`config.mk`:
```
export PLATFORM = ihp-sg13g2
export DESIGN_NAME = mem_access_unit
export DESIGN_NICKNAME = d
export VERILOG_FILES = /design/src/rtl/rv32_mem_pkg.sv /design/src/rtl/store_lane_align.sv /design/src/rtl/mem_access_unit.sv
export SDC_FILE = /design/constraint.sdc
export NUM_CORES = 1
export LEC_CHECK = 0
export BUFFER_PORTS_ARGS = -buffer_cell sg13g2_buf_2
export CELL_PAD_IN_SITES_DETAIL_PLACEMENT = 0
export CELL_PAD_IN_SITES_GLOBAL_PLACEMENT = 1
export CORE_AREA = 35 35 215 218
export CTS_CLUSTER_SIZE = 4
export DETAILED_ROUTE_END_ITERATION = 6
export DIE_AREA = 0 0 250 253
export PLACE_DENSITY_LB_ADDON = 0.1
export SLEW_MARGIN = 20
export SYNTH_ARGS = -nofsm -noshare
export SYNTH_HDL_FRONTEND = slang
export SYNTH_SLANG_ARGS = --single-unit
```
`constraint.sdc`:
```
create_clock -name CLK -period 3.3 [get_ports CLK]
set_input_delay 0.66 -clock CLK [delete_from_list [all_inputs] [get_ports CLK]]
set_output_delay 0.66 -clock CLK [all_outputs]
set_load 0.01 [all_outputs]
```
`src/rtl/rv32_mem_pkg.sv`:
```
// Shared types and constants for the MEM-stage load/store engine.
package rv32_mem_pkg;

  localparam int unsigned XLEN    = 32;
  localparam int unsigned BE_W    = XLEN / 8;
  localparam int unsigned OFF_W   = 2;
  localparam int unsigned FUNC3_W = 3;
  localparam int unsigned CNT_W   = 16;

  localparam logic [FUNC3_W-1:0] F3_B  = 3'b000;
  localparam logic [FUNC3_W-1:0] F3_H  = 3'b001;
  localparam logic [FUNC3_W-1:0] F3_W  = 3'b010;
  localparam logic [FUNC3_W-1:0] F3_BU = 3'b100;
  localparam logic [FUNC3_W-1:0] F3_HU = 3'b101;

  typedef enum logic [1:0] {
    IDLE = 2'd0,
    BUSY = 2'd1,
    DONE = 2'd2
  } state_e;

  // Payload presented to data memory while a request is outstanding.
  typedef struct packed {
    logic            we;
    logic [XLEN-1:0] addr;
    logic [XLEN-1:0] wdata;
    logic [BE_W-1:0] be;
  } dmem_req_t;

endpackage : rv32_mem_pkg

```
`src/rtl/store_lane_align.sv`:
```
// Byte-lane steering and alignment check for a single memory access.
module store_lane_align
  import rv32_mem_pkg::*;
(
  input  logic [FUNC3_W-1:0] func3_i,
  input  logic [OFF_W-1:0]   off_i,
  input  logic [XLEN-1:0]    wd_i,
  output logic [BE_W-1:0]    be_o,
  output logic [XLEN-1:0]    wdata_o,
  output logic               misalign_o
);

  // Size decode; anything that is not a byte or halfword behaves as a word.
  always_comb begin
    be_o       = 4'b1111;
    wdata_o    = wd_i;
    misalign_o = 1'b0;
    case (func3_i)
      F3_B, F3_BU: begin
        be_o    = 4'b0001 << off_i;
        wdata_o = {4{wd_i[7:0]}};
      end
      F3_H, F3_HU: begin
        be_o       = 4'b0011 << off_i;
        wdata_o    = {2{wd_i[15:0]}};
        misalign_o = off_i[0];
      end
      default: begin
        misalign_o = (off_i != 2'b00);
      end
    endcase
  end

endmodule : store_lane_align

```
`src/rtl/mem_access_unit.sv`:
```
// MEM-stage load/store engine: issues req/ack transactions to data memory and
// stalls the pipeline until each completes.
module mem_access_unit
  import rv32_mem_pkg::*;
#(
  parameter int unsigned TIMEOUT_CYCLES = 255
) (
  input  logic               CLK,
  input  logic               RST_N,
  input  logic [XLEN-1:0]    MEM_ALU_RESULT,
  input  logic [XLEN-1:0]    MEM_WRITE_DATA,
  input  logic               MEM_READ,
  input  logic               MEM_WRITE,
  input  logic [FUNC3_W-1:0] MEM_FUNC3,
  output logic [XLEN-1:0]    MEM_READ_DATA,
  output logic               MEM_STALL,
  output logic               MEM_MISALIGN,
  output logic               MEM_FAULT,
  output logic               DMEM_REQ,
  output logic               DMEM_WE,
  output logic [XLEN-1:0]    DMEM_ADDR,
  output logic [XLEN-1:0]    DMEM_WDATA,
  output logic [BE_W-1:0]    DMEM_BE,
  input  logic               DMEM_ACK,
  input  logic [XLEN-1:0]    DMEM_RDATA
);

  state_e            state_q, state_d;
  dmem_req_t         bus_q, bus_d;
  logic              req_q, req_d;
  logic [OFF_W-1:0]  off_q, off_d;
  logic [CNT_W-1:0]  cnt_q, cnt_d;
  logic [XLEN-1:0]   rdata_q, rdata_d;
  logic              fault_q, fault_d;

  logic [BE_W-1:0]   lane_be;
  logic [XLEN-1:0]   lane_wdata;
  logic              lane_misalign;
  logic              mem_op;
  logic              misalign;
  logic              access;

  store_lane_align u_lane (
    .func3_i    (MEM_FUNC3),
    .off_i      (MEM_ALU_RESULT[1:0]),
    .wd_i       (MEM_WRITE_DATA),
    .be_o       (lane_be),
    .wdata_o    (lane_wdata),
    .misalign_o (lane_misalign)
  );

  // Request qualification from the instruction currently in MEM.
  always_comb begin
    mem_op   = MEM_READ | MEM_WRITE;
    misalign = mem_op & lane_misalign;
    access   = mem_op & ~lane_misalign;
  end

  // Next-state, bus payload, timeout counter and load-data capture.
  always_comb begin
    state_d = state_q;
    bus_d   = bus_q;
    req_d   = req_q;
    off_d   = off_q;
    cnt_d   = cnt_q;
    rdata_d = rdata_q;
    fault_d = 1'b0;
    case (state_q)
      IDLE: begin
        if (access) begin
          bus_d.we    = MEM_WRITE;
          bus_d.addr  = {MEM_ALU_RESULT[XLEN-1:2], 2'b00};
          bus_d.wdata = lane_wdata;
          bus_d.be    = MEM_WRITE ? lane_be : 4'b1111;
          off_d       = MEM_ALU_RESULT[1:0];
          req_d       = 1'b1;
          cnt_d       = '0;
          state_d     = BUSY;
        end else if (misalign) begin
          rdata_d = '0;
        end
      end
      BUSY: begin
        if (DMEM_ACK) begin
          req_d   = 1'b0;
          cnt_d   = '0;
          state_d = DONE;
          if (!bus_q.we) begin
            rdata_d = DMEM_RDATA >> {off_q, 3'b000};
          end
        end else if (cnt_q == CNT_W'(TIMEOUT_CYCLES - 1)) begin
          req_d   = 1'b0;
          cnt_d   = '0;
          rdata_d = '0;
          fault_d = 1'b1;
          state_d = DONE;
        end else begin
          cnt_d = cnt_q + CNT_W'(1);
        end
      end
      DONE: begin
        state_d = IDLE;
      end
      default: begin
        state_d = IDLE;
      end
    endcase
  end

  // State and payload registers; reset drops any outstanding request at once.
  always_ff @(posedge CLK or negedge RST_N) begin
    if (!RST_N) begin
      state_q <= IDLE;
      bus_q   <= '0;
      req_q   <= 1'b0;
      off_q   <= '0;
      cnt_q   <= '0;
      rdata_q <= '0;
      fault_q <= 1'b0;
    end else begin
      state_q <= state_d;
      bus_q   <= bus_d;
      req_q   <= req_d;
      off_q   <= off_d;
      cnt_q   <= cnt_d;
      rdata_q <= rdata_d;
      fault_q <= fault_d;
    end
  end

  // Output mapping; a misaligned op in MEM reads as zero in its own cycle.
  always_comb begin
    MEM_STALL     = ((state_q == IDLE) & access) | (state_q == BUSY);
    MEM_MISALIGN  = misalign;
    MEM_READ_DATA = ((state_q == IDLE) & misalign) ? '0 : rdata_q;
    MEM_FAULT     = fault_q;
    DMEM_REQ      = req_q;
    DMEM_WE       = bus_q.we;
    DMEM_ADDR     = bus_q.addr;
    DMEM_WDATA    = bus_q.wdata;
    DMEM_BE       = bus_q.be;
  end

endmodule : mem_access_unit

```
### After elaboration in Yosys (flattened, before gate mapping)

Index checks and enable logic that the tools add are counted.

* input bits: 104
* bits in registers: 121
* logic and storage cells: 68

* $add $sub $neg: 1
* bitwise operators: 7
* equality and inequality tests: 10
* reductions and logical operators: 11
* shift-type cells: 3
* muxes and demuxes: 26

Operator list (number)
* 2-to-1 mux 32 bit: 6
* case mux 32 bit (2 select lines): 2
* 2-to-1 mux 16 bit: 3
* case mux 16 bit (2 select lines): 1
* >> shifter 32 x 5 -> 32 bit: 1
* adder 16 x 1 -> 16 bit (second input constant): 1
* == test 16 x 8 -> 1 bit (second input constant): 1
* case mux 4 bit (2 select lines): 1
* == test 3 bit (second input constant): 2
* 2-to-1 mux 1 bit: 6
* 2-to-1 mux 2 bit: 3
* != test 2 bit (second input constant): 3
* != test 3 bit (second input constant): 2
* AND reduction 2 bit: 3
* AND reduction 5 bit: 1
* bitwise AND 1 bit: 4
* 2-to-1 mux 4 bit: 1
* case mux 1 bit (2 select lines): 2
* case mux 2 bit (2 select lines): 1
* nonzero test 2 bit: 2
* OR reduction 2 bit: 2
* << shifter 1 x 2 -> 4 bit (first input constant): 1
* << shifter 2 x 2 -> 4 bit (first input constant): 1
* == test 3 x 1 -> 1 bit (second input constant): 1
* other kinds (6): 7

### Depth between registers and ports, before layout

Gate-level depths: netlist of the first run.

* word-level depth: 7
* depth in mapped cells: 9
* depth with buffers taken out: 6

### Hierarchy

From an unflattened synthesis of the first run, not the netlist that was laid out.

* cell total of the unflattened synthesis: 541
* area, all modules: 11149.5 sq um

Modules (own cells, without submodules)
* mem_access_unit: area an instance 10334.8 sq um, cells each 485, sequential area each 5927.6 sq um, times used 1
* store_lane_align: area an instance 814.7 sq um, cells each 56, sequential area each 0.0 sq um, times used 1

### Worst setup path after synthesis of the first run

Ideal clock, no wire load.

* kind: input -> output
* start point: input MEM_ALU_RESULT[0]
* end point: output MEM_STALL
* cell stages on the path: 5
* data arrival time: 1.341 ns
* setup slack: 1.299 ns
* data required time: 2.640 ns
* cell sequence: buf_2 > o21ai_1 > and3_2 > o21ai_1 > inv_1

* word-level cells in the longest chain between the ends: 6

Ends and longest elaborated chain
* from (decl): RTL line mem_access_unit.sv:10 `input logic [XLEN-1:0] MEM_ALU_RESULT,`
* nonzero test 2 bit: RTL line store_lane_align.sv:29 `misalign_o = (off_i != 2'b00);`
* case mux 1 bit (2 select lines) (*): RTL line store_lane_align.sv:18 `case (func3_i)`
* NOT 1 bit (*): RTL line mem_access_unit.sv:56 `access = mem_op & ~lane_misalign;`
* bitwise AND 1 bit (*): RTL line mem_access_unit.sv:56
* bitwise AND 1 bit (*): RTL line mem_access_unit.sv:133 `MEM_STALL = ((state_q == IDLE) & access) | (state_q == BUSY);`
* OR 1 bit (*): RTL line mem_access_unit.sv:133
* to (decl): RTL line mem_access_unit.sv:16 `output logic MEM_STALL,`

Mark *: on every way between the ends. The rest lies on a longest branch, timed or not.

### Final worst setup path of the first run

* start point: input MEM_FUNC3[1]
* end point: output MEM_READ_DATA[6]

* word-level cells in the longest chain between the ends: 6

Ends and longest elaborated chain
* from (decl): RTL line mem_access_unit.sv:14 `input logic [FUNC3_W-1:0] MEM_FUNC3,`
* == test 3 x 1 -> 1 bit (tied with other cells): RTL line store_lane_align.sv:18
* OR reduction 2 bit: RTL line store_lane_align.sv:18
* case mux 1 bit (2 select lines) (*): RTL line store_lane_align.sv:18
* bitwise AND 1 bit (*): RTL line mem_access_unit.sv:55 `misalign = mem_op & lane_misalign;`
* bitwise AND 1 bit (*): RTL line mem_access_unit.sv:135 `MEM_READ_DATA = ((state_q == IDLE) & misalign) ? '0 : rdata_q;`
* 2-to-1 mux 32 bit (*): RTL line mem_access_unit.sv:135
* to (decl): RTL line mem_access_unit.sv:15 `output logic [XLEN-1:0] MEM_READ_DATA,`

Marks and branches as above.

==> flow_summary.toml, run 1 <==
[outcome]
status = "finished with violations"
violations = "fanout limit"

[global_route]
grt_overflow_total = 0
grt_use_total_pct = 6.325
grt_antenna_before_repair = 0
grt_start_max_net_pins = 17
grt_pass1_wl_mm = 43.89
grt_pass1_vias = 5543

[clock_tree]
cts_buffer_depth = 3
cts_setup_buffers = 0
h-tree-depth = 5
cts_tree = "built"
cts_sinks = 121
holdBufCountCts = 0
insertion_delay_ns = 0.37
cts.repair.resized = 0
cts_root_buffer = "buf_8"
cts_buffers = 49
cts.clk_slew.worst_paths_ns = 0.02

[finish]
area_delta_synth_final_pct = 30.72
drive_above_1_share_pct = 29.74
layout.nets = 970
antenna_cells = 0
final_cell_mix = "buf_2 (208), dfrbpq_1 (121), mux2_1 (101)"
mostFrequentLayoutCell = "buf_2"

[floorplanning]
n_tap_cell = 0
ios = 209
core_sq_um = 31890
dieWidth_microns = 250
die_area_sq_um = 63250
initial_core_util_pct = 34.81
rows = 47
die_h_microns = 253

[timing]
drv_fanout = 1
finalHoldViolCount = 0
skew_ns = 0.005876
setup_ws_ns = 0.8419
final-setup-viol-count = 0
relSlewSlack_pct = 76.55
timing.fmax_mhz = 406.8
finalCritPeriodShare_pct = 74.49
timing.final.max_slew_violations = 0
period_needed_ns = 2.458
tightestPinTransition_ns = 0.5881
setup-tns-final_ns = 0
rsz0062_at_grt = "false"

[placement]
portBuffers = 205
place_hpwl_mm = 25.62
gp_congestion = 0.5793
pre_cts_slack_ns = 0.7975

[critical_path]
crit_fanout = 8
startpoint_type = "input port"
worstSetupPathType = "in -> out"
r2r_slack_ns = 1.30
r2r_end = "rdata_q[30]"
critPathArrivalTime_ns = 1.80
required_ns = 2.64
worstSetupStartpoint = "MEM_FUNC3[1]"
r2r-start = "cnt_q[5]"
cp-end-kind = "primary output"
rr_worst_depth = 7

[synthesis]
ys_ff_latch = 121
synth_xor_area_share_pct = 0.5230
synth_area_per_cell_sq_um = 18.85
yosysTopAreaCell = "dfrbpq_1"
synthTopCellsByArea = "dfrbpq_1 (53%), mux2_1 (17%), a21oi_1 (4.1%)"
synthFlopType = "dfrbpq_1"
synth-simple-area-share_pct = 15.44
synth-compound-area-share_pct = 9.133
synth_cells = 589
ys_seq_area_share_pct = 53.39
ys_warn_count = 1
synth_top_area_share_pct = 53.39
synth_comb_area_leader = "multiplexers"
muxShareOfSynthArea_pct = 16.51
syn-cell-area_sq_um = 11100
ys_types = 31

[routing]
routed_via_density = 5.789
drt_pass1_iterations = 5
drc_errors = 0
wl_per_cell_microns = 35.49
drt_iter0_markers = 195
routed_wl_mm = 30.92
vias = 5042
ant_nets = 0

[flow_run]
max-cap-violations = 0

[hold_path]
hold_start = "DMEM_REQ"
hold_path_class = "reg -> reg"
whs_path_depth = 2
hold_end = "DMEM_REQ"

[power_and_ir_drop]
peakVddDrop_mv = 4.118
cellPowerDensity_nw_per_um2 = 458.1
leakage_nw = 1184
==> metal layers <==
| metal | wire length, microns | track usage [%] | up-vias |
|---|---|---|---|
| Metal1 | - | - | 2677 |
| Metal2 | 15770 | 14.27 | 2326 |
| Metal3 | 14860 | 11.17 | 39 |
| Metal4 | 280 | 0.1137 | 0 |
| Metal5 | 0 | 0 | - |
==> sequential cells by signal, summed over array words and instances (netlist names) <==
register and cells:
DMEM_ADDR 30, DMEM_BE 4, DMEM_REQ 1, DMEM_WDATA 32, DMEM_WE 1, MEM_FAULT 1, cnt_q 16, off_q 2
rdata_q 32, state_q 2
==> synth_stat cells (all sizes together) (5+ instances only) <==
library cell / count
a21oi: 50
inv: 12
mux2: 101
a21o: 5
and2: 25
a22oi: 9
nor4: 7
nand2: 55
nor2b: 40
buf: 45
dfrbpq: 121
nor3: 6
o21ai: 44
nand3: 6
nor2: 23
nand2b: 18
==> metrics by stage <==
step                      cells  utilization, %  power [mW]  hold slack [ns]  cell area, sq um
after floorplan             590               -       4.022           0.2853             11110
after global placement      815           40.67       4.695           0.2697             12970
after detailed placement    815           40.67       4.714           0.2748             12970
after CTS                   871           45.51       6.734           0.2799             14510
after global routing        871           45.51       6.985           0.2874             14510
final                       871           45.51       6.648           0.2772             14510
==> power by group <==
group	internal [mW]	switching, mW
clock	1.44	0.565
combinational	0.879	0.844
sequential	2.72	0.196
total	5.04	1.60
==> critical path, stage by stage <==
cell	delay, ns
buf_2	0.11
o21ai_1	0.13
a21oi_1	0.35
buf_2	0.21
buf_1	0.17
nor2b_1	0.06
buf_2	0.10
==> cell families after synthesis <==
kind of cell	count (synthesis)
buffers and inverters	57
AOI/OAI and AO/OA	108
xor gates and xnor gates	4
and+or+nand+nor	197
muxes	101
DFF	121
other	1
==> how the worst max path moves through the flow <==
stage                             to  slack, ns  depth (start not counted)
finish              MEM_READ_DATA[6]       0.84                          7
global route        MEM_READ_DATA[5]       0.68                          7
CTS                 MEM_READ_DATA[5]       0.80                          7
detailed placement  MEM_READ_DATA[5]       0.80                          7
global placement    MEM_READ_DATA[6]       0.83                          7
floorplan                  MEM_STALL       1.30                          5
==> area by class of cell <==
| type | instances | area [sq um] |
|---|---|---|
| sequential | 121 | 5928 |
| timing repair buffer | 270 | 2344 |
| clock inverter | 7 | 38.10 |
| clock buffer | 49 | 1504 |
| tie | 2 | 14.52 |
| fill | 1920 | 17380 |
| multi-input combinational | 410 | 4619 |
| inverter | 12 | 65.32 |
(Power assumes the default switching activity.)
==> inputs of run 2 (changes only) <==
==> constraint.sdc (replaced) <==
create_clock -name CLK -period 2.4 [get_ports CLK]
set_input_delay 0.48 -clock CLK [delete_from_list [all_inputs] [get_ports CLK]]
set_output_delay 0.48 -clock CLK [all_outputs]
set_load 0.01 [all_outputs]
==> flow_summary.toml, run 2 (same netlist as run 1, synthesis figures left out) <==
[routing]
vias = 5079
ant_nets = 0
drt_pass1_iterations = 4
drc_errors = 0
wl_metal2_mm = 16.05
dr_wl_metal3_mm = 14.77
wl_per_cell_microns = 35.51
routed_via_density = 5.805
drt_iter0_markers = 226
wl_metal4_microns = 251
routed_wl_mm = 31.07

[clock_tree]
cts.repair.resized = 0
cts_sinks = 121
cts.clk_slew.worst_paths_ns = 0.02
holdBufCountCts = 0
cts_root_buffer = "buf_8"
h-tree-depth = 5
cts_buffer_depth = 3
cts_buffers = 49
cts_tree = "built"
cts_setup_buffers = 0
insertion_delay_ns = 0.36

[critical_path]
required_ns = 1.92
worstSetupStartpoint = "MEM_FUNC3[1]"
r2r-start = "cnt_q[4]"
critical_path.endpoint = "MEM_READ_DATA[10]"
rr_worst_depth = 6
crit_fanout = 8
r2r_end = "rdata_q[13]"
cp-end-kind = "primary output"
r2r_slack_ns = 0.60
worstSetupPathType = "in -> out"
critPathArrivalTime_ns = 1.61
startpoint_type = "input port"

[floorplanning]
initial_core_util_pct = 34.81
rows = 47
core_sq_um = 31890
die_h_microns = 253
ios = 209
dieWidth_microns = 250
die_area_sq_um = 63250
n_tap_cell = 0

[placement]
portBuffers = 205
place_hpwl_mm = 25.91
gp_congestion = 0.5794
dp_cells = 819

[global_route]
grt_pass1_vias = 5618
grt_overflow_total = 0
grt_pass1_wl_mm = 44.24
grt_use_total_pct = 6.406
grt_antenna_before_repair = 0
grt_start_max_net_pins = 17

[timing]
drv_fanout = 1
finalHoldViolCount = 0
rsz0062_at_grt = "false"
period_needed_ns = 2.090
final-setup-viol-count = 0
tightestPinTransition_ns = 0.5873
setup-tns-final_ns = 0
finalCritPeriodShare_pct = 87.08
timing.fmax_mhz = 478.5
relSlewSlack_pct = 76.58
timing.final.max_slew_violations = 0
skew_ns = 0.002354

[power_and_ir_drop]
power_mw = 9.158
leakage_nw = 1181
peakVddDrop_mv = 7.148
cellPowerDensity_nw_per_um2 = 628.6

[finish]
final_cell_mix = "buf_2 (211), dfrbpq_1 (121), mux2_1 (101)"
area_delta_synth_final_pct = 31.23
mostFrequentLayoutCell = "buf_2"
instances_no_fill = 875
drive_above_1_share_pct = 30.29
layout.nets = 974
antenna_cells = 0

[outcome]
status = "finished with violations"
violations = "fanout limit"

[hold_path]
hold_path_class = "reg -> reg"

[flow_run]
max-cap-violations = 0
==> run 2: metal layers <==
layer   vias to the layer above  GRT usage (%)  share of wire (%)
Metal1                     2694              -                  -
Metal2                     2342          14.69                 52
Metal3                       43          11.22                 48
Metal4                        0              0               0.81
Metal5                        -              0                  0
==> run 2: how the worst min path moves through the flow <==
stage                                  start             to  slack, ns  cells after the start
after floorplan                    cnt_q[15]      cnt_q[15]       0.29                      2
after global placement              DMEM_REQ       DMEM_REQ       0.27                      2
after detailed placement            DMEM_REQ       DMEM_REQ       0.28                      2
after CTS                           DMEM_ACK      MEM_FAULT       0.27                      2
after global routing      MEM_ALU_RESULT[27]  DMEM_ADDR[27]       0.27                      2
final                               DMEM_REQ       DMEM_REQ       0.28                      2
==> run 2: worst max-delay path, stage by stage <==
cell and delay (ns):
buf_2 0.11, o21ai_1 0.13, a21oi_1 0.41, buf_4 0.23, buf_4 0.11, nor2b_1 0.04
buf_2 0.09
==> run 2: final cells by class <==
cell class | instances | area (sq um)
inverter | 12 | 65.32
multi-input combinational | 410 | 4619
sequential | 121 | 5928
clock buffer | 49 | 1504
fill | 1916 | 17320
clock inverter | 7 | 38.10
tie | 2 | 14.52
timing repair buffer | 274 | 2400
==> run 2: power breakdown <==
part	switching [mW]	total, mW	internal, mW
clock network	0.768	2.75	1.98
logic	1.17	2.39	1.22
registers	0.276	4.02	3.75
==> run 2: per-stage QoR <==
stage / hold WS, ns / worst slack (ns) / utilization (%) / area [sq um]
floorplan: 0.2853 / 0.7588 / - / 11110
global placement: 0.2699 / 0.2457 / 40.85 / 13030
detailed placement: 0.2763 / 0.2443 / 40.85 / 13030
CTS: 0.2666 / 0.2411 / 45.68 / 14570
global route: 0.2673 / 0.1256 / 45.68 / 14570
finish: 0.2812 / 0.3101 / 45.68 / 14570
==> inputs of run 3 (changes only) <==
--- a/config.mk
+++ b/config.mk
@@ -5,13 +5,14 @@
 export SDC_FILE = /design/constraint.sdc
 export NUM_CORES = 1
 export LEC_CHECK = 0
-export BUFFER_PORTS_ARGS = -buffer_cell sg13g2_buf_2
 export CELL_PAD_IN_SITES_DETAIL_PLACEMENT = 0
 export CELL_PAD_IN_SITES_GLOBAL_PLACEMENT = 1
 export CORE_AREA = 35 35 215 218
 export CTS_CLUSTER_SIZE = 4
 export DETAILED_ROUTE_END_ITERATION = 6
 export DIE_AREA = 0 0 250 253
+export DONT_BUFFER_PORTS = 1
+export GPL_TIMING_DRIVEN = 0
 export PLACE_DENSITY_LB_ADDON = 0.1
 export SLEW_MARGIN = 20
 export SYNTH_ARGS = -nofsm -noshare
==> flow_summary.toml, run 3 (same netlist as run 1, synthesis figures left out) <==
[power_and_ir_drop]
peakVddDrop_mv = 5.434
power_switching_share_pct = 24.72
cellPowerDensity_nw_per_um2 = 694.3
seqPwrFrac_pct = 47.4
leakage_nw = 1270
p_clk_share_pct = 31.1
p_int_mw = 6.744
comb_power_share_pct = 21.5
switching_power_mw = 2.215

[clock_tree]
cts_root_buffer = "buf_8"
insertion_delay_ns = 0.37
cts_tree = "built"
cts_buffer_depth = 3
h-tree-depth = 5
cts_setup_buffers = 0
cts.clk_slew.worst_paths_ns = 0.02
cts_sinks = 121
holdBufCountCts = 0
cts_buffers = 49

[global_route]
grt_use_total_pct = 6.515
grt_pass1_vias = 4910
grt_start_max_net_pins = 122
grt_antenna_before_repair = 0
grt_pass1_wl_mm = 43.78
grt_overflow_total = 0

[routing]
vias = 4633
dr.max_layer_used = "Metal4"
routed_wl_mm = 31.93
drt_pass1_iterations = 4
wl_metal2_mm = 16.24
drc_errors = 0
routed_via_density = 6.813
dr_wl_metal3_mm = 15.38
wl_per_cell_microns = 46.95
wl_metal4_microns = 310
drt_iter0_markers = 202
ant_nets = 0

[critical_path]
slowest_stage = "buf_1"
crit_fanout = 8
critPathMaxStageDelay_ns = 0.22
critPathArrivalTime_ns = 1.69
required_ns = 1.92
cpMostUsedCell = "buf_1"
startpoint_type = "input port"
cp-end-kind = "primary output"
worstPathCellList = "buf_2, buf_1, o21ai_1, a21oi_2, buf_1, buf_1, nor2b_1"
worstSetupPathType = "in -> out"

[placement]
gp_congestion = 0.5768
place_hpwl_mm = 25.56
place_area_sq_um = 11360
pre_cts_slack_ns = -0.1534
portBuffers = 0

[outcome]
status = "finished with violations"
violations = "fanout limit"

[floorplanning]
rows = 47
initial_core_util_pct = 34.81
ios = 209
core_sq_um = 31890
die_h_microns = 253
dieWidth_microns = 250
n_tap_cell = 0
die_area_sq_um = 63250

[finish]
design_area_sq_um = 12910
final_cell_mix = "dfrbpq_1 (121), mux2_1 (101), buf_1 (63)"
antenna_cells = 0
layout.nets = 779
drive_above_1_share_pct = 9.853
area_delta_synth_final_pct = 16.24
mostFrequentLayoutCell = "dfrbpq_1"

[timing]
setup-tns-final_ns = 0
holdWs_ns = 0.1774
rsz0062_at_grt = "false"
setup_ws_ns = 0.2292
skew_ns = 0.006681
timing.final.max_slew_violations = 0
period_needed_ns = 2.171
timing.fmax_mhz = 460.7
relSlewSlack_pct = 76.38
finalHoldViolCount = 0
drv_fanout = 1
final-setup-viol-count = 0
finalCritPeriodShare_pct = 90.45
tightestPinTransition_ns = 0.5923

[hold_path]
hold_path_class = "in -> reg"

[flow_run]
max-cap-violations = 0
==> run 3: power by group through the flow <==
stage | registers [mW] | clock network, mW | logic, mW
global placement | 4.31 | 0 | 1.82
finish | 4.25 | 2.79 | 1.93
global route | 4.34 | 2.92 | 2.10
CTS | 4.30 | 2.83 | 1.95
floorplan | 4.05 | 0 | 1.48
detailed placement | 4.31 | 0 | 1.94
==> run 3: worst paths after layout <==
path / from / endpoint / slack (ns) / cells after the start
min: DMEM_ACK / MEM_FAULT / 0.18 / 1
max reg2reg: state_q[0] / DMEM_WDATA[22] / 0.41 / 12
max in group asynchronous: RST_N / rdata_q[9] / 2.09 / 0
min reg2reg: rdata_q[0] / rdata_q[0] / 0.31 / 1
min in group asynchronous: RST_N / DMEM_ADDR[26] / 0.23 / 0
max: MEM_FUNC3[1] / MEM_READ_DATA[18] / 0.23 / 7
==> run 3: timing repair <==
| action | 4_1_cts | 5_1_grt |
|---|---|---|
| setup endpoints to repair | 4 | 2 |
| cloned | 0 | 0 |
| hold endpoints to repair | 0 | 0 |
| resized for setup | 1 | 1 |
==> run 3: final cells by class <==
type	count	area, sq um
Clock inverter	7	38.10
Fill cell	1961	18990
Sequential cell	121	5928
Timing Repair Buffer	34	248.6
Clock buffer	49	1504
Buffer	45	482.6
Multi-Input combinational cell	410	4625
Inverter	12	65.32
Tie cell	2	14.52
==> run 3: per-layer routing <==
layer	vias up	track usage (%)
Metal1	2308	-
Metal2	2266	14.95
Metal3	59	11.41
Metal4	0	0
Metal5	-	0
==> run 3: metrics by stage <==
stage	total power, mW	std cells	utilization (%)
after CTS	9.073	680	40.46
after global placement	6.136	590	34.83
after floorplan	5.530	590	-
after global routing	9.363	680	40.47
after detailed placement	6.251	624	35.61
final	8.960	680	40.47
==> run 3: worst max-delay path, delay by kind of cell <==
kind                   cells  cell delay [ns]
AO/OA/AOI/OAI              2             0.40
buffers and inverters      4             0.67
AND/OR/NAND/NOR            1             0.14
